### config.mk
export PLATFORM = ihp-sg13g2
export DESIGN_NAME = cpu_port_bridge_flat
export DESIGN_NICKNAME = d
export VERILOG_FILES = /design/src/rtl/cpu_port_bridge_pkg.sv /design/src/rtl/cpu_port_bridge_if.sv /design/src/rtl/cpu_port_bridge_fade.sv /design/src/rtl/cpu_port_bridge.sv /design/src/flat_wrapper.sv
export SDC_FILE = /design/constraint.sdc
export NUM_CORES = 1
export LEC_CHECK = 0
export ABC_AREA = 1
export BUFFER_PORTS_ARGS = -buffer_cell sg13g2_buf_2
export CELL_PAD_IN_SITES_DETAIL_PLACEMENT = 1
export CELL_PAD_IN_SITES_GLOBAL_PLACEMENT = 1
export CORE_ASPECT_RATIO = 1.75
export CORE_MARGIN = 20
export CORE_UTILIZATION = 33
export CTS_CLUSTER_SIZE = 4
export DETAILED_ROUTE_END_ITERATION = 16
export PLACE_DENSITY = 0.92
export SLEW_MARGIN = 20
export SYNTH_ARGS = -nofsm -noshare
export SYNTH_HDL_FRONTEND = slang
export SYNTH_SLANG_ARGS = --single-unit
### constraint.sdc
create_clock -name clock -period 1 [get_ports clock]
set_input_delay 0 -clock clock [delete_from_list [all_inputs] [get_ports clock]]
set_output_delay 0 -clock clock [all_outputs]
set_load 0.03 [all_outputs]
### src/rtl/cpu_port_bridge_pkg.sv
// Shared definitions for the 65xx CPU-socket bridge.
//   - Register offsets inside the two-byte on-chip I/O port window.
//   - Port/fade mask presets for the 7501/8501 and 6510 families.
//   - Width helper for the per-bit fade counters.
package cpu_port_bridge_pkg;

  localparam logic PORT_DATA_OFS = 1'b0;
  localparam logic PORT_DDR_OFS  = 1'b1;

  // 7501/8501: bit 5 has no pin.
  localparam logic [7:0] PIO_MASK_7501  = 8'hDF;
  // No fade emulation / 6510-style fade on the two upper (unbonded) bits.
  localparam logic [7:0] FADE_MASK_NONE = 8'h00;
  localparam logic [7:0] FADE_MASK_6510 = 8'hC0;

  // Counter must be able to hold the value FADE_CYCLES itself.
  function automatic int fade_cnt_width(input int cycles);
    return $clog2(cycles + 1);
  endfunction

endpackage

### src/rtl/cpu_port_bridge_if.sv
// Bus bundle between host 65xx core, bridge and external CPU socket.
// Bidirectional pins (data_cpu, data_ext, pio) are carried as separate
// input / output / output-enable vectors; the pad ring builds the actual
// tri-state buffers, so "Z" on a pin means its _oe is 0.
//   Host side : r_w_cpu, address_cpu, data_cpu_i/_o/_oe, aec, gate_in
//   Socket    : r_w_ext(_oe), address_ext(_oe), data_ext_i/_o/_oe
//   I/O port  : pio_i (pin level), pio_o, pio_oe (per bit)
// modport master: the environment (host core + socket + port pins).
// modport slave : the bridge.
interface cpu_port_bridge_if #(
  parameter int ADDR_WIDTH = 16,
  parameter int DATA_WIDTH = 8
);

  logic                  r_w_cpu;
  logic [ADDR_WIDTH-1:0] address_cpu;
  logic [DATA_WIDTH-1:0] data_cpu_i;
  logic [DATA_WIDTH-1:0] data_cpu_o;
  logic                  data_cpu_oe;
  logic                  aec;
  logic                  gate_in;

  logic                  r_w_ext;
  logic                  r_w_ext_oe;
  logic [ADDR_WIDTH-1:0] address_ext;
  logic                  address_ext_oe;
  logic [DATA_WIDTH-1:0] data_ext_i;
  logic [DATA_WIDTH-1:0] data_ext_o;
  logic                  data_ext_oe;

  logic [DATA_WIDTH-1:0] pio_i;
  logic [DATA_WIDTH-1:0] pio_o;
  logic [DATA_WIDTH-1:0] pio_oe;

  modport master (
    output r_w_cpu, address_cpu, data_cpu_i, aec, gate_in, data_ext_i, pio_i,
    input  data_cpu_o, data_cpu_oe, r_w_ext, r_w_ext_oe, address_ext,
           address_ext_oe, data_ext_o, data_ext_oe, pio_o, pio_oe
  );

  modport slave (
    input  r_w_cpu, address_cpu, data_cpu_i, aec, gate_in, data_ext_i, pio_i,
    output data_cpu_o, data_cpu_oe, r_w_ext, r_w_ext_oe, address_ext,
           address_ext_oe, data_ext_o, data_ext_oe, pio_o, pio_oe
  );

endinterface

### src/rtl/cpu_port_bridge_fade.sv
// port_fade_cell: one floating-bit fade emulator for a single port bit.
// When the bit's direction goes output -> input, the last driven value is
// remembered and read back for FADE_CYCLES clocks, then decays to 0.
// Ports:
//   clk_i, rst_ni   clock, asynchronous active-low reset
//   ddr_we_i        DDR register write strobe this clock
//   ddr_old_i       current DDR bit
//   ddr_new_i       DDR bit being written
//   port_bit_i      current port data register bit
//   fade_val_o      remembered value
//   active_o        fade in progress (counter non-zero)
module port_fade_cell
  import cpu_port_bridge_pkg::*;
#(
  parameter int FADE_CYCLES = 4096
) (
  input  logic clk_i,
  input  logic rst_ni,
  input  logic ddr_we_i,
  input  logic ddr_old_i,
  input  logic ddr_new_i,
  input  logic port_bit_i,
  output logic fade_val_o,
  output logic active_o
);

  localparam int            CW   = fade_cnt_width(FADE_CYCLES);
  localparam logic [CW-1:0] LOAD = CW'(FADE_CYCLES);

  logic [CW-1:0] cnt_q, cnt_d;
  logic          val_q, val_d;

  // A new output->input transition takes priority over expiry, so a reload
  // on the same clock the old fade runs out still starts a full fade.
  always_comb begin
    cnt_d = cnt_q;
    val_d = val_q;
    if (ddr_we_i && ddr_old_i && !ddr_new_i) begin
      cnt_d = LOAD;
      val_d = port_bit_i;
    end else if (ddr_we_i && !ddr_old_i && ddr_new_i) begin
      cnt_d = '0;
      val_d = 1'b0;
    end else if (cnt_q != '0) begin
      cnt_d = cnt_q - CW'(1);
      if (cnt_q == CW'(1)) val_d = 1'b0;
    end
  end

  always_ff @(posedge clk_i or negedge rst_ni) begin
    if (!rst_ni) begin
      cnt_q <= '0;
      val_q <= 1'b0;
    end else begin
      cnt_q <= cnt_d;
      val_q <= val_d;
    end
  end

  assign fade_val_o = val_q;
  assign active_o   = (cnt_q != '0);

endmodule

### src/rtl/cpu_port_bridge.sv
// cpu_port_bridge: passes the host 65xx bus through to an external CPU
// socket while AEC is high and emulates the on-chip I/O port (data register
// at BASE_ADDR, DDR at BASE_ADDR+1) of 7501/8501/6510-class parts.
// Ports:
//   clock    system clock (phi2 domain), all state on rising edge
//   _reset   asynchronous active-low reset
//   bus      cpu_port_bridge_if.slave: host bus, socket bus, port pins
// BASE_ADDR is expected to be even: bit 0 of the host address selects
// data register vs DDR.
module cpu_port_bridge
  import cpu_port_bridge_pkg::*;
#(
  parameter int                    ADDR_WIDTH  = 16,
  parameter int                    DATA_WIDTH  = 8,
  parameter logic [ADDR_WIDTH-1:0] BASE_ADDR   = 16'h0000,
  parameter logic [DATA_WIDTH-1:0] PIO_MASK    = PIO_MASK_7501,
  parameter logic [DATA_WIDTH-1:0] ABSENT_VAL  = 8'h00,
  parameter logic [DATA_WIDTH-1:0] FADE_MASK   = FADE_MASK_NONE,
  parameter int                    FADE_CYCLES = 4096
) (
  input logic               clock,
  input logic               _reset,
  cpu_port_bridge_if.slave  bus
);

  localparam int AW = ADDR_WIDTH;
  localparam int DW = DATA_WIDTH;

  logic          ce_port;
  logic          port_we;
  logic          data_we;
  logic          ddr_we;
  logic [DW-1:0] wdata;

  logic [DW-1:0] port_data_q, port_data_d;
  logic [DW-1:0] ddr_q, ddr_d;
  logic          rw_latched_q, rw_latched_d;
  logic [DW-1:0] pio_meta_q;
  logic [DW-1:0] pio_s_q;

  logic [DW-1:0] fade_val;
  logic [DW-1:0] fade_active;
  logic [DW-1:0] port_rd;
  logic [DW-1:0] ddr_rd;

  // Address decode: two-byte window, aec qualifies every port access.
  assign ce_port = bus.aec && (bus.address_cpu[AW-1:1] == BASE_ADDR[AW-1:1]);
  assign port_we = ce_port && !bus.r_w_cpu;
  assign data_we = port_we && (bus.address_cpu[0] == PORT_DATA_OFS);
  assign ddr_we  = port_we && (bus.address_cpu[0] == PORT_DDR_OFS);
  // Absent bits are never stored, so they can never be driven.
  assign wdata   = bus.data_cpu_i & PIO_MASK;

  always_comb begin
    port_data_d  = port_data_q;
    ddr_d        = ddr_q;
    rw_latched_d = rw_latched_q;
    if (data_we)     port_data_d  = wdata;
    if (ddr_we)      ddr_d        = wdata;
    if (bus.gate_in) rw_latched_d = bus.r_w_cpu;
  end

  always_ff @(posedge clock or negedge _reset) begin
    if (!_reset) begin
      port_data_q  <= '0;
      ddr_q        <= '0;
      rw_latched_q <= 1'b1;
      pio_meta_q   <= '0;
      pio_s_q      <= '0;
    end else begin
      port_data_q  <= port_data_d;
      ddr_q        <= ddr_d;
      rw_latched_q <= rw_latched_d;
      pio_meta_q   <= bus.pio_i;
      pio_s_q      <= pio_meta_q;
    end
  end

  for (genvar i = 0; i < DW; i++) begin : g_bit
    if (FADE_MASK[i]) begin : g_fade
      port_fade_cell #(
        .FADE_CYCLES (FADE_CYCLES)
      ) u_fade (
        .clk_i      (clock),
        .rst_ni     (_reset),
        .ddr_we_i   (ddr_we),
        .ddr_old_i  (ddr_q[i]),
        .ddr_new_i  (wdata[i]),
        .port_bit_i (port_data_q[i]),
        .fade_val_o (fade_val[i]),
        .active_o   (fade_active[i])
      );
    end else begin : g_nofade
      assign fade_val[i]    = 1'b0;
      assign fade_active[i] = 1'b0;
    end
  end

  // Per-bit read priority: absent > output > fading input > synchronised pin.
  assign port_rd = (PIO_MASK & ((ddr_q & port_data_q)
                              | (~ddr_q & fade_active & fade_val)
                              | (~ddr_q & ~fade_active & pio_s_q)))
                 | (~PIO_MASK & ABSENT_VAL);
  assign ddr_rd  = (ddr_q & PIO_MASK) | (ABSENT_VAL & ~PIO_MASK);

  // Socket side: everything released when the host does not own the bus.
  assign bus.r_w_ext        = bus.gate_in ? bus.r_w_cpu : rw_latched_q;
  assign bus.r_w_ext_oe     = bus.aec;
  assign bus.address_ext    = bus.address_cpu;
  assign bus.address_ext_oe = bus.aec;
  // Port writes stay internal; only non-port writes reach the socket.
  assign bus.data_ext_o     = bus.data_cpu_i;
  assign bus.data_ext_oe    = bus.aec && !ce_port && !bus.r_w_cpu;

  // Host side read data: internal registers or socket data.
  assign bus.data_cpu_o     = ce_port ? (bus.address_cpu[0] ? ddr_rd : port_rd)
                                      : bus.data_ext_i;
  assign bus.data_cpu_oe    = bus.aec && bus.r_w_cpu;

  assign bus.pio_o          = port_data_q;
  assign bus.pio_oe         = ddr_q;

endmodule

### src/flat_wrapper.sv
// flat-port wrapper written by rule: the top's interface ports become plain ports
module cpu_port_bridge_flat import cpu_port_bridge_pkg::*;
#(
  parameter int                    ADDR_WIDTH  = 16,
  parameter int                    DATA_WIDTH  = 8,
  parameter logic [ADDR_WIDTH-1:0] BASE_ADDR   = 16'h0000,
  parameter logic [DATA_WIDTH-1:0] PIO_MASK    = PIO_MASK_7501,
  parameter logic [DATA_WIDTH-1:0] ABSENT_VAL  = 8'h00,
  parameter logic [DATA_WIDTH-1:0] FADE_MASK   = FADE_MASK_NONE,
  parameter int                    FADE_CYCLES = 4096
)
  (clock, _reset, bus_r_w_cpu, bus_address_cpu, bus_data_cpu_i, bus_aec, bus_gate_in, bus_data_ext_i, bus_pio_i, bus_data_cpu_o, bus_data_cpu_oe, bus_r_w_ext, bus_r_w_ext_oe, bus_address_ext, bus_address_ext_oe, bus_data_ext_o, bus_data_ext_oe, bus_pio_o, bus_pio_oe);
  cpu_port_bridge_if #(.ADDR_WIDTH(ADDR_WIDTH), .DATA_WIDTH(DATA_WIDTH)) bus_i ();
  input logic clock;
  input logic _reset;
  input wire logic [$bits(bus_i.r_w_cpu)-1:0] bus_r_w_cpu;
  input wire logic [$bits(bus_i.address_cpu)-1:0] bus_address_cpu;
  input wire logic [$bits(bus_i.data_cpu_i)-1:0] bus_data_cpu_i;
  input wire logic [$bits(bus_i.aec)-1:0] bus_aec;
  input wire logic [$bits(bus_i.gate_in)-1:0] bus_gate_in;
  input wire logic [$bits(bus_i.data_ext_i)-1:0] bus_data_ext_i;
  input wire logic [$bits(bus_i.pio_i)-1:0] bus_pio_i;
  output wire logic [$bits(bus_i.data_cpu_o)-1:0] bus_data_cpu_o;
  output wire logic [$bits(bus_i.data_cpu_oe)-1:0] bus_data_cpu_oe;
  output wire logic [$bits(bus_i.r_w_ext)-1:0] bus_r_w_ext;
  output wire logic [$bits(bus_i.r_w_ext_oe)-1:0] bus_r_w_ext_oe;
  output wire logic [$bits(bus_i.address_ext)-1:0] bus_address_ext;
  output wire logic [$bits(bus_i.address_ext_oe)-1:0] bus_address_ext_oe;
  output wire logic [$bits(bus_i.data_ext_o)-1:0] bus_data_ext_o;
  output wire logic [$bits(bus_i.data_ext_oe)-1:0] bus_data_ext_oe;
  output wire logic [$bits(bus_i.pio_o)-1:0] bus_pio_o;
  output wire logic [$bits(bus_i.pio_oe)-1:0] bus_pio_oe;
  assign bus_i.r_w_cpu = bus_r_w_cpu;
  assign bus_i.address_cpu = bus_address_cpu;
  assign bus_i.data_cpu_i = bus_data_cpu_i;
  assign bus_i.aec = bus_aec;
  assign bus_i.gate_in = bus_gate_in;
  assign bus_i.data_ext_i = bus_data_ext_i;
  assign bus_i.pio_i = bus_pio_i;
  assign bus_data_cpu_o = bus_i.data_cpu_o;
  assign bus_data_cpu_oe = bus_i.data_cpu_oe;
  assign bus_r_w_ext = bus_i.r_w_ext;
  assign bus_r_w_ext_oe = bus_i.r_w_ext_oe;
  assign bus_address_ext = bus_i.address_ext;
  assign bus_address_ext_oe = bus_i.address_ext_oe;
  assign bus_data_ext_o = bus_i.data_ext_o;
  assign bus_data_ext_oe = bus_i.data_ext_oe;
  assign bus_pio_o = bus_i.pio_o;
  assign bus_pio_oe = bus_i.pio_oe;
  cpu_port_bridge #(.ADDR_WIDTH(ADDR_WIDTH), .DATA_WIDTH(DATA_WIDTH), .BASE_ADDR(BASE_ADDR), .PIO_MASK(PIO_MASK), .ABSENT_VAL(ABSENT_VAL), .FADE_MASK(FADE_MASK), .FADE_CYCLES(FADE_CYCLES)) u_core (.clock(clock), ._reset(_reset), .bus(bus_i));
endmodule
## Yosys cells after proc, flatten, opt, wreduce, memory -nomap -nowiden

Index checks and enable logic that the tools add are counted.

- Eq/ne operators: 0
- Bitwise logic cells: 5
- Multiplexer cells: 3
- Divide/modulo/power cells: 0
- Magnitude comparators: 0
- Shift operators: 0
- Multipliers: 0
- $add $sub $neg: 0
- Reductions and logical operators: 10

Operators with widths:

| operator | count |
|---|---|
| bitwise AND 8 bit | 2 |
| two-way mux 8 bit | 2 |
| logical NOT 15 bit | 1 |
| NOT 8 bit | 1 |
| bitwise OR 8 bit | 1 |
| logical AND 1 bit | 7 |
| logical NOT 1 bit | 2 |
| two-way mux 1 bit | 1 |
| NOT 1 bit | 1 |

- Memories: 0
- Bits in writable memories: 0
- Output and inout port bits: 53
- Register bits after elaboration: 31
- Word-level logic and storage cells: 23
- Bits in read-only memories: 0
- Latch bits: 0
- Input bits: 45

## Logic depth before layout (Yosys ltp)

Gate-level depths: netlist (run 1).

- Depth in word-level cells: 5
- Gate-level depth with buffers: 9
- Mapped depth without buffers: 8

## Worst setup path before layout (run 1)

Ideal clock, no wire load.

- Path kind: input port to output port
- Start: input bus_address_cpu[12]
- End: output bus_data_cpu_o[6]
- Setup slack: 312 ps
- Arrival time: 688 ps
- Data required time: 1000 ps
- Stages on the path: 8
- Buffers on the path: 1
- Path through: nor2_2 -> nand2_2 -> nor2_2 -> nand2_2 -> inv_2 -> buf_2 -> nor2_1 -> a21oi_1

- Longest elaborated chain between the ends: 3

Ends and longest elaborated chain:

| element | line | source |
|---|---|---|
| start: declaration | flat_wrapper.sv:17 | `input wire logic [$bits(bus_i.address_cpu)-1:0] bus_address_cpu;` |
| logical NOT 15 bit | cpu_port_bridge.sv:47 | `assign ce_port = bus.aec && (bus.address_cpu[AW-1:1] == BASE_ADDR[AW-1:1]);` |
| logical AND 1 bit | cpu_port_bridge.sv:47 |  |
| two-way mux 8 bit | cpu_port_bridge.sv:116 | `assign bus.data_cpu_o = ce_port ? (bus.address_cpu[0] ? ddr_rd : port_rd)` |
| end: declaration | flat_wrapper.sv:23 | `output wire logic [$bits(bus_i.data_cpu_o)-1:0] bus_data_cpu_o;` |

No other way between the ends.

## Worst setup path in the final report (run 1)

- Start: register u_core.port_data_q[0], in the netlist u_core.bus.pio_o[0]
- End: output bus_data_cpu_o[0]

- Longest elaborated chain between the ends: 4

Ends and longest elaborated chain:

| element | line | source |
|---|---|---|
| start: declaration | cpu_port_bridge.sv:35 | `logic [DW-1:0] port_data_q, port_data_d;` |
| start signal: assignment | cpu_port_bridge.sv:71 | `port_data_q <= port_data_d;` |
| bitwise AND 8 bit | cpu_port_bridge.sv:100 | `assign port_rd = (PIO_MASK & ((ddr_q & port_data_q)` |
| bitwise OR 8 bit | cpu_port_bridge.sv:102 | `\| (~ddr_q & ~fade_active & pio_s_q)))` |
| two-way mux 8 bit (2 in a row) | cpu_port_bridge.sv:116 |  |

No other way between the ends.

==> results of run 1 <==
-- final timing paths --
path,startpoint,to,slack (ps)
worst max-delay path,u_core.bus.pio_o[0]$_DFFE_PN0P_,bus_data_cpu_o[0],180
worst min-delay path,bus_data_cpu_i[5],bus_data_ext_o[5],0.03
worst max register to register,u_core.bus.pio_oe[7]$_DFFE_PN0P_,u_core.bus.pio_oe[7]$_DFFE_PN0P_,530
worst min register to register,u_core.pio_meta_q[7]$_DFF_PN0_,u_core.pio_s_q[7]$_DFF_PN0_,200
max in group asynchronous,_reset,u_core.pio_s_q[2]$_DFF_PN0_,690
min in group asynchronous,_reset,u_core.bus.pio_o[7]$_DFFE_PN0P_,20
-- placed cells by master (no fill, tap or decap) --
cell	synthesis	routed
nand4_1	2	2
dfrbpq_1	29	29
a21oi_1	7	7
tielo	1	2
inv_2	2	2
and2_1	1	1
buf_2	1	94
inv_4	1	1
nor2_2	10	10
dlygate4sd3_1	0	15
nand2_2	5	5
nor3_1	1	1
nand3_1	14	14
nor2b_2	1	1
a22oi_1	6	6
nor2_1	14	14
o21ai_1	1	1
inv_1	3	6
buf_1	30	11
buf_4	0	9
nand3b_1	1	1
nor2b_1	2	2
nand2b_1	6	6
nand2_1	30	30
-- routing by layer --
| metal | global-route usage | vias up |
|---|---|---|
| Metal3 | 0.0756 | 2 |
| Metal2 | 0.171 | 613 |
| Metal1 | - | 742 |
| Metal4 | 0 | 0 |
| Metal5 | 0 | - |
-- final cells by class --
type,instances,area [um2],share of cell area
Timing Repair Buffer,120,1180,0.319
Inverter,6,41.7,0.0113
Multi-Input combinational cell,101,885,0.240
Clock buffer,9,131,0.0354
Sequential cell,29,1420,0.385
Clock inverter,3,16.3,0.00443
Tie cell,2,14.5,0.00394
-- registers in the layout (all words and copies together) (netlist names) --
register / count
u_core.pio_s_q: 7
u_core.rw_latched_q: 1
u_core.bus.pio_o: 7
u_core.bus.pio_oe: 7
u_core.pio_meta_q: 7
-- report_power, final --
part,switching [mW],internal [mW],total (mW)
registers,0.00468,1.58,1.58
clock network,0.273,0.337,0.610
logic,0.176,0.138,0.313
-- critical path: stages (launching register included) --
cell,delay (ps)
dfrbpq_1,190
nand2b_1,100
a22oi_1,100
a21oi_1,80
buf_2,130
-- metrics by stage --
stage	instances	hold slack, ps	total power [mW]	cell area (um2)
after detailed placement	243	0.120	1.88	3290
after global placement	243	0.120	1.87	3290
after floorplan	171	32.2	1.75	2640
after global routing	270	0.241	2.58	3690
final	270	0.0262	2.51	3690
after CTS	270	0.120	2.52	3690
-- kinds of logic (layout without fill, tap and decap cells) --
family | after synthesis | in the layout | synth area share
AO/OA/AOI/OAI | 14 | 14 | 0.0524
buffers and inverters | 39 | 138 | 0.120
flip-flops | 29 | 29 | 0.540
other | 1 | 2 | 0.00276
AND/OR/NAND/NOR | 87 | 87 | 0.284
==> impl_metrics.yaml, run 1 <==
timing:
  drv_fanout: 0
  relSlewSlack: 0.911
  drv_slew: 0
  fmax_mhz: 1220
  clock_skew_ps: 4.00
  rsz0062_at_grt: "false"
  finalSetupViolCount: 0
  hold_violations: 0
  period_needed_ps: 818
  post-route-period-util: 0.818
  tightest_slew_ps: 223
  setup_ws_ps: 182
  fin_tns_setup_ps: 0
clocking:
  clock_latency_ps: 210
  cts_setup_buffers: 0
  clk_pin_slew_ps: 40
  htree_num_levels: 3
  cts_tree: "built"
  ctsLongestPathBuffers: 2
  clock-sinks: 29
  numCtsBuffers: 9
  ctsHoldBuffers: 15
  ctsResizeCount: 0
  root_buffer: "buf_4"
setup_path:
  reg2regPathDepth: 2
  arrival_ps: 820
  crit_path_end_kind: "primary output"
  required_ps: 1000
  crit_path_max_fanout: 3
  cp-start-kind: "flip-flop"
  crit_type: "flip-flop to primary output"
floorplan:
  core-area_um2: 7620
  die_x_um: 107
  start_util: 0.345
  dieArea_um2: 17000
  die_height_um: 158
  nWellTaps: 0
  rows: 30
  pin_count: 98
detailed_routing:
  drt-metal2-wl_mm: 4.32
  avgRoutedWirePerCell_um: 26.4
  wirelength_mm: 7.12
  wl_metal3_mm: 2.79
  drc: 0
  wl_metal4_um: 14
  vias: 1357
  highest_layer: "Metal4"
  drt_iter0_markers: 38
  first_pass_iters: 4
  viasPerCell: 5.03
  ant_nets: 0
worst_hold_path:
  holdPathStages: 0
  hp-class: "primary input to primary output"
global_routing:
  overflow: 0
  antenna_found_initial: 0
  grt_use_total: 0.0587
  grt_pass1_vias: 1407
  grt_pass1_wl_mm: 10.3
  grt_start_max_net_pins: 9
status:
  status: "complete, no violations"
final_layout:
  final_nets: 314
  syn2layout_area_growth_pct: 40.2
  antenna_cells: 0
  fillers: 545
  layout-drive-gt1-share: 0.452
  final_core_util: 0.484
synthesis:
  synth_cell_type_count: 23
  synthTopCellsByArea: "dfrbpq_1 (54%), buf_1 (8.3%), nand2_1 (8.3%)"
  synthesis.area_um2: 2630
  synthCells: 170
  ys_top_cells_by_count: "buf_1 (30), nand2_1 (30), dfrbpq_1 (29)"
  yosysTopAreaCell: "dfrbpq_1"
  yosysSeqAreaShare: 0.540
  avgSynthCellArea_um2: 15.5
  synth-seq-cells: 29
  yosys_most_used_dff: "dfrbpq_1"
  yosysWarnings: 1
  netlist.area_leader.share: 0.540
run:
  cap_violations: 0
power_and_ir_drop:
  leakage_nw: 242
  cellPowerDensity_nw_per_um2: 680
  ir_worst_vdd_uv: 10700
placed_design:
  place_ws_ps: 49.1
  dp_hpwl_mm: 5.92
  portBuffers: 92
  gp_congestion: 0.523
Note: power is estimated with default switching activity, not from simulation.
==> run 2, diff against run 1 <==
--- a/config.mk
+++ b/config.mk
@@ -5,16 +5,16 @@
 export SDC_FILE = /design/constraint.sdc
 export NUM_CORES = 1
 export LEC_CHECK = 0
-export ABC_AREA = 1
+export ABC_AREA = 0
 export BUFFER_PORTS_ARGS = -buffer_cell sg13g2_buf_2
 export CELL_PAD_IN_SITES_DETAIL_PLACEMENT = 1
 export CELL_PAD_IN_SITES_GLOBAL_PLACEMENT = 1
 export CORE_ASPECT_RATIO = 1.75
 export CORE_MARGIN = 20
-export CORE_UTILIZATION = 33
+export CORE_UTILIZATION = 32
 export CTS_CLUSTER_SIZE = 4
 export DETAILED_ROUTE_END_ITERATION = 16
-export PLACE_DENSITY = 0.92
+export PLACE_DENSITY = 0.9
 export SLEW_MARGIN = 20
 export SYNTH_ARGS = -nofsm -noshare
 export SYNTH_HDL_FRONTEND = slang
==> constraint.sdc (replaced) <==
create_clock -name clock -period 0.8 [get_ports clock]
set_input_delay 0 -clock clock [delete_from_list [all_inputs] [get_ports clock]]
set_output_delay 0 -clock clock [all_outputs]
set_load 0.03 [all_outputs]
==> run 2 against run 1 <==
Net effect:
- clock-buffer cell count stayed put
- area after synthesis is 8.5% lower
- the flow now finishes with violations (setup timing)
- flip-flop and latch count unchanged
- register-to-register slack worse by 200 ps
- sequential power rose by 25%
- critical endpoint is now bus_data_cpu_o[6]
- final cell count down 10%
- sequential share of layout area down 2.7 points
- highest routed layer unchanged
- worst hold slack is essentially flat
- combinational power grew 44%
==> impl_metrics.yaml, run 2 <==
status:
  status: "finished with violations"
  violations: "setup timing"
global_routing:
  grt_start_max_net_pins: 9
  grt_pass1_vias: 1272
  grt_pass1_wl_mm: 10.3
  antenna_found_initial: 0
  grt_use_total: 0.0628
  overflow: 0
worst_hold_path:
  holdPathStages: 0
  hp-class: "primary input to primary output"
  min_from: "bus_data_cpu_i[5]"
  hold_path_end: "bus_data_ext_o[5]"
detailed_routing:
  vias: 1192
  first_pass_iters: 4
  ant_nets: 0
  drt_iter0_markers: 43
  viasPerCell: 4.91
  wirelength_mm: 7.58
  drc: 0
  avgRoutedWirePerCell_um: 31.2
timing:
  finalSetupViolCount: 22
  drv_fanout: 0
  fmax_mhz: 1100
  relSlewSlack: 0.908
  tightest_slew_ps: 231
  clock_skew_ps: 0.611
  setup_ws_ps: -106
  hold_violations: 0
  post-route-period-util: 1.13
  period_needed_ps: 906
  drv_slew: 0
  rsz0062_at_grt: "true"
synthesis:
  netlist.area_leader.share: 0.590
  yosysSeqAreaShare: 0.590
  yosysWarnings: 1
  yosys_most_used_dff: "dfrbpq_1"
  avgSynthCellArea_um2: 20.2
  synth-seq-cells: 29
  synthCells: 119
  ys_top_cells_by_count: "buf_1 (29), dfrbpq_1 (29), mux2_1 (21)"
  synth_cell_type_count: 16
  synthesis.area_um2: 2410
  yosysTopAreaCell: "dfrbpq_1"
  synthTopCellsByArea: "dfrbpq_1 (59%), mux2_1 (16%), buf_1 (8.7%)"
final_layout:
  final_common_cell: "buf_2"
  final_core_util: 0.554
  final_nets: 287
  antenna_cells: 0
  layout-drive-gt1-share: 0.502
  syn2layout_area_growth_pct: 64.7
  design_area_um2: 3960
  fillers: 475
  layout_common_cells: "buf_2 (84), dfrbpq_1 (29), buf_1 (24)"
setup_path:
  reg2regPathDepth: 2
  arrival_ps: 910
  cp-start-kind: "primary input"
  crit-reg2reg-capture: "u_core.rw_latched_q$_DFF_PN1_"
  crit_path_max_fanout: 3
  crit_path_end_kind: "primary output"
  slowest_stage: "mux2_2"
  path_cells: "buf_16 > nor4_2 > nand4_1 > buf_4 > nor2_2 > buf_2 > mux2_2 > buf_8"
  required_ps: 800
  crit_type: "primary input to primary output"
  cp_slowest_stage_delay_ps: 190
  r2r_start: "u_core.rw_latched_q$_DFF_PN1_"
  rrSetupSlack_ps: 330
clocking:
  clock_latency_ps: 210
  clock-sinks: 29
  root_buffer: "buf_4"
  ctsLongestPathBuffers: 2
  htree_num_levels: 3
  cts_tree: "built"
  numCtsBuffers: 9
power_and_ir_drop:
  ir_worst_vdd_uv: 5920
  finalPower_mw: 3.19
  cellPowerDensity_nw_per_um2: 804
  leakage_nw: 211
placed_design:
  place_ws_ps: -191
  gp_congestion: 0.543
  place_area_um2: 3310
  dp_hpwl_mm: 5.92
  portBuffers: 92
floorplan:
  die_x_um: 106
  core-area_um2: 7160
  rows: 29
  pin_count: 98
  die_height_um: 155
  nWellTaps: 0
  start_util: 0.336
  dieArea_um2: 16300
run:
  cap_violations: 0
## run 2: area by class of cell
class / count / area (um2) / share of cell area
clock buffers: 9 / 131 / 0.0330
clock inverters: 3 / 16.3 / 0.00412
inverters: 4 / 21.8 / 0.00549
multi-input cells: 56 / 767 / 0.194
flip-flops and latches: 29 / 1420 / 0.359
tie cells: 2 / 14.5 / 0.00366
repair buffers: 140 / 1590 / 0.402
## run 2: kinds of logic after synthesis
| kind of cell | count (synthesis) | synth area share |
|---|---|---|
| AO/OA/AOI/OAI | 15 | 0.0581 |
| buffers and inverters | 33 | 0.0965 |
| flip-flops | 29 | 0.590 |
| multiplexers | 21 | 0.158 |
| other | 1 | 0.00302 |
| AND/OR/NAND/NOR | 20 | 0.0935 |
## run 2: report_power, final
part / switching, mW / total, mW / internal, mW
registers: 0.00476 / 1.98 / 1.97
clock network: 0.337 / 0.758 / 0.421
logic: 0.220 / 0.450 / 0.230
## run 2: worst max-delay path by stage
stage                                       end                start  cells past startpoint  slack, ps
2_1_floorplan  u_core.bus.pio_oe[0]$_DFFE_PN0P_  bus_address_cpu[15]                      4       -220
3_3_place_gp   u_core.bus.pio_oe[2]$_DFFE_PN0P_  bus_address_cpu[15]                      7       -160
3_5_place_dp    u_core.bus.pio_o[7]$_DFFE_PN0P_  bus_address_cpu[15]                      7       -190
4_1_cts                       bus_data_cpu_o[6]   bus_address_cpu[7]                      8       -100
5_1_grt                       bus_data_cpu_o[6]   bus_address_cpu[5]                      8       -180
6_report                      bus_data_cpu_o[6]   bus_address_cpu[5]                      8       -110
## run 2: worst max-delay path: cells and delay by family
kind	cells	cell delay (ps)
buf+inv	4	380
mux	1	190
simple gates	3	340
## run 2: repair_timing
action                                 in CTS  in global routing
setup endpoints to repair                   7                 23
pin swaps                                   5                  3
setup buffers                               3                  1
gates resized for setup                    16                  9
endpoints found under the hold margin      20                  3
hold buffers                               14                  2
## run 2: metrics by stage
step | cells | hold WS [ps] | TNS [ps]
2_1_floorplan | 120 | 32.2 | -3440
3_3_place_gp | 212 | 0.125 | -3020
3_5_place_dp | 212 | 0.125 | -3490
4_1_cts | 241 | 0.0547 | -1050
5_1_grt | 243 | 0.462 | -2710
6_report | 243 | 0.0246 | -1260
## run 2: metal layers
| metal | vias up | global-route usage | routed length [um] |
|---|---|---|---|
| Metal1 | 650 | - | - |
| Metal2 | 524 | 0.166 | 4160 |
| Metal3 | 18 | 0.0941 | 3310 |
| Metal4 | 0 | 0 | 104 |
| Metal5 | - | 0 | 0 |
==> run 3, diff against run 2 <==
--- a/config.mk
+++ b/config.mk
@@ -6,15 +6,15 @@
 export NUM_CORES = 1
 export LEC_CHECK = 0
 export ABC_AREA = 0
-export BUFFER_PORTS_ARGS = -buffer_cell sg13g2_buf_2
 export CELL_PAD_IN_SITES_DETAIL_PLACEMENT = 1
 export CELL_PAD_IN_SITES_GLOBAL_PLACEMENT = 1
 export CORE_ASPECT_RATIO = 1.75
 export CORE_MARGIN = 20
-export CORE_UTILIZATION = 32
+export CORE_UTILIZATION = 35
 export CTS_CLUSTER_SIZE = 4
 export DETAILED_ROUTE_END_ITERATION = 16
-export PLACE_DENSITY = 0.9
+export DONT_BUFFER_PORTS = 1
+export PLACE_DENSITY = 0.74
 export SLEW_MARGIN = 20
 export SYNTH_ARGS = -nofsm -noshare
 export SYNTH_HDL_FRONTEND = slang
==> run 3 against run 2 <==
Net effect:
- the flow finishes with violations (hold timing)
- clock-buffer cell count unchanged
- wire length down 25%
- flip-flop and latch count unchanged
- via count down 27%
- power down 9.6%
- maximum frequency up 14%
- sequential share of layout area up 14 points
- critical path depth down 2
- utilization down 12 points
- first-iteration DRC count down 47%
==> impl_metrics.yaml, run 3 (synthesized netlist as in run 2, its figures left out) <==
placed_design:
  portBuffers: 0
  dp.cells: 114
  gp_congestion: 0.592
timing:
  tightest_slew_ps: 297
  clock_skew_ps: 1.05
  period_needed_ps: 797
  post-route-period-util: 0.996
  drv_fanout: 0
  holdWs_ps: -112
  relSlewSlack: 0.882
  finalSetupViolCount: 0
  rsz0062_at_grt: "true"
  drv_slew: 0
  fmax_mhz: 1250
  fin_tns_setup_ps: 0
  hold_violations: 29
final_layout:
  final_common_cell: "dfrbpq_1"
  antenna_cells: 0
  syn2layout_area_growth_pct: 19.5
  final_nets: 186
  fillers: 429
  layout.cells.non_filler: 142
  final_core_util: 0.435
  layout-drive-gt1-share: 0.211
  layout_common_cells: "dfrbpq_1 (28), dlygate4sd3_1 (16), buf_1 (15)"
floorplan:
  core-area_um2: 6600
  die_height_um: 150
  pin_count: 98
  rows: 28
  start_util: 0.364
  die_x_um: 103
  dieArea_um2: 15400
  nWellTaps: 0
clocking:
  ctsHoldBuffers: 16
  clock_latency_ps: 210
  numCtsBuffers: 9
  clock-sinks: 29
  root_buffer: "buf_4"
  clk_pin_slew_ps: 40
  cts_tree: "built"
  ctsLongestPathBuffers: 2
  htree_num_levels: 3
detailed_routing:
  wirelength_mm: 5.68
  drc: 0
  avgRoutedWirePerCell_um: 40.0
  viasPerCell: 6.15
  first_pass_iters: 4
  drt_iter0_markers: 23
  ant_nets: 0
  vias: 873
setup_path:
  cp_slowest_stage_delay_ps: 230
  crit_path_max_fanout: 5
  path_cells: "nor4_2 > nand4_1 > buf_2 > nor2_2 > buf_8 > mux2_2"
  crit_type: "primary input to primary output"
  arrival_ps: 800
  crit_path_end_kind: "primary output"
  slowest_stage: "mux2_2"
  required_ps: 800
  cp-start-kind: "primary input"
status:
  violations: "hold timing"
  status: "finished with violations"
worst_hold_path:
  hp-class: "primary input to asynchronous set/reset pin"
global_routing:
  grt_start_max_net_pins: 30
  antenna_found_initial: 0
  overflow: 0
  grtUsagemetal3: 0.0780
  grt_pass1_vias: 978
  grt.busiest_layer: "Metal2"
  grt_use_total: 0.0540
  grt_pass1_wl_mm: 8.27
  grt_use_metal2: 0.147
  grt_util_metal4: 0.00131
power_and_ir_drop:
  cellPowerDensity_nw_per_um2: 1000
  ir_worst_vdd_uv: 3540
  leakage_nw: 242
run:
  cap_violations: 0
==> run 3: final cells by class <==
| type | instances | area [um2] | share of cell area |
|---|---|---|---|
| clock buffers | 9 | 131 | 0.0454 |
| clock inverters | 3 | 16.3 | 0.00568 |
| inverters | 4 | 21.8 | 0.00757 |
| multi-input cells | 56 | 758 | 0.264 |
| flip-flops and latches | 29 | 1420 | 0.495 |
| tie cells | 2 | 14.5 | 0.00505 |
| repair buffers | 39 | 512 | 0.178 |
==> run 3: per-layer routing <==
layer   part of all wire  wire (um)
Metal5                 0          0
Metal4             0.014         78
Metal3              0.42       2400
Metal2              0.56       3210
==> run 3: path summary, 6_finish.rpt <==
kind	start	end	slack [ps]	cells past startpoint
worst min-delay path	_reset	u_core.bus.pio_o[1]$_DFFE_PN0P_	-110	0
min in group clock	bus_data_cpu_i[3]	bus_data_ext_o[3]	0	0
worst max register to register	u_core.bus.pio_oe[4]$_DFFE_PN0P_	u_core.bus.pio_oe[4]$_DFFE_PN0P_	320	1
worst max-delay path	bus_address_cpu[7]	bus_data_cpu_o[2]	3	6
max in group asynchronous	_reset	u_core.pio_s_q[2]$_DFF_PN0_	890	0
worst min register to register	u_core.pio_meta_q[4]$_DFF_PN0_	u_core.pio_s_q[4]$_DFF_PN0_	190	0
==> run 3: power by group <==
| group | switching (mW) | internal, mW |
|---|---|---|
| clock network | 0.332 | 0.421 |
| logic | 0.0698 | 0.0745 |
| registers | 0.00532 | 1.97 |
| total | 0.407 | 2.47 |
==> run 3: through the flow <==
| step | setup slack, ps | instance area [um2] | power, mW |
|---|---|---|---|
| after floorplan | -224 | 2420 | 2.17 |
| after global placement | -77.0 | 2430 | 2.09 |
| after detailed placement | -113 | 2430 | 2.09 |
| after CTS | 6.44 | 2870 | 2.91 |
| after global routing | -47.8 | 2880 | 2.98 |
| final | 2.99 | 2880 | 2.88 |
==> run 3: what timing repair did <==
action                     CTS  global route
resized for setup            6             1
setup endpoints to repair    7            21
setup buffers                1             0
pin swaps                    2             3
hold endpoints to repair    51            29
==> run 3: worst max-delay path, delay by kind of cell <==
family / cells / cell delay (ps)
simple gates: 3 / 350
buf+inv: 2 / 220
mux: 1 / 230
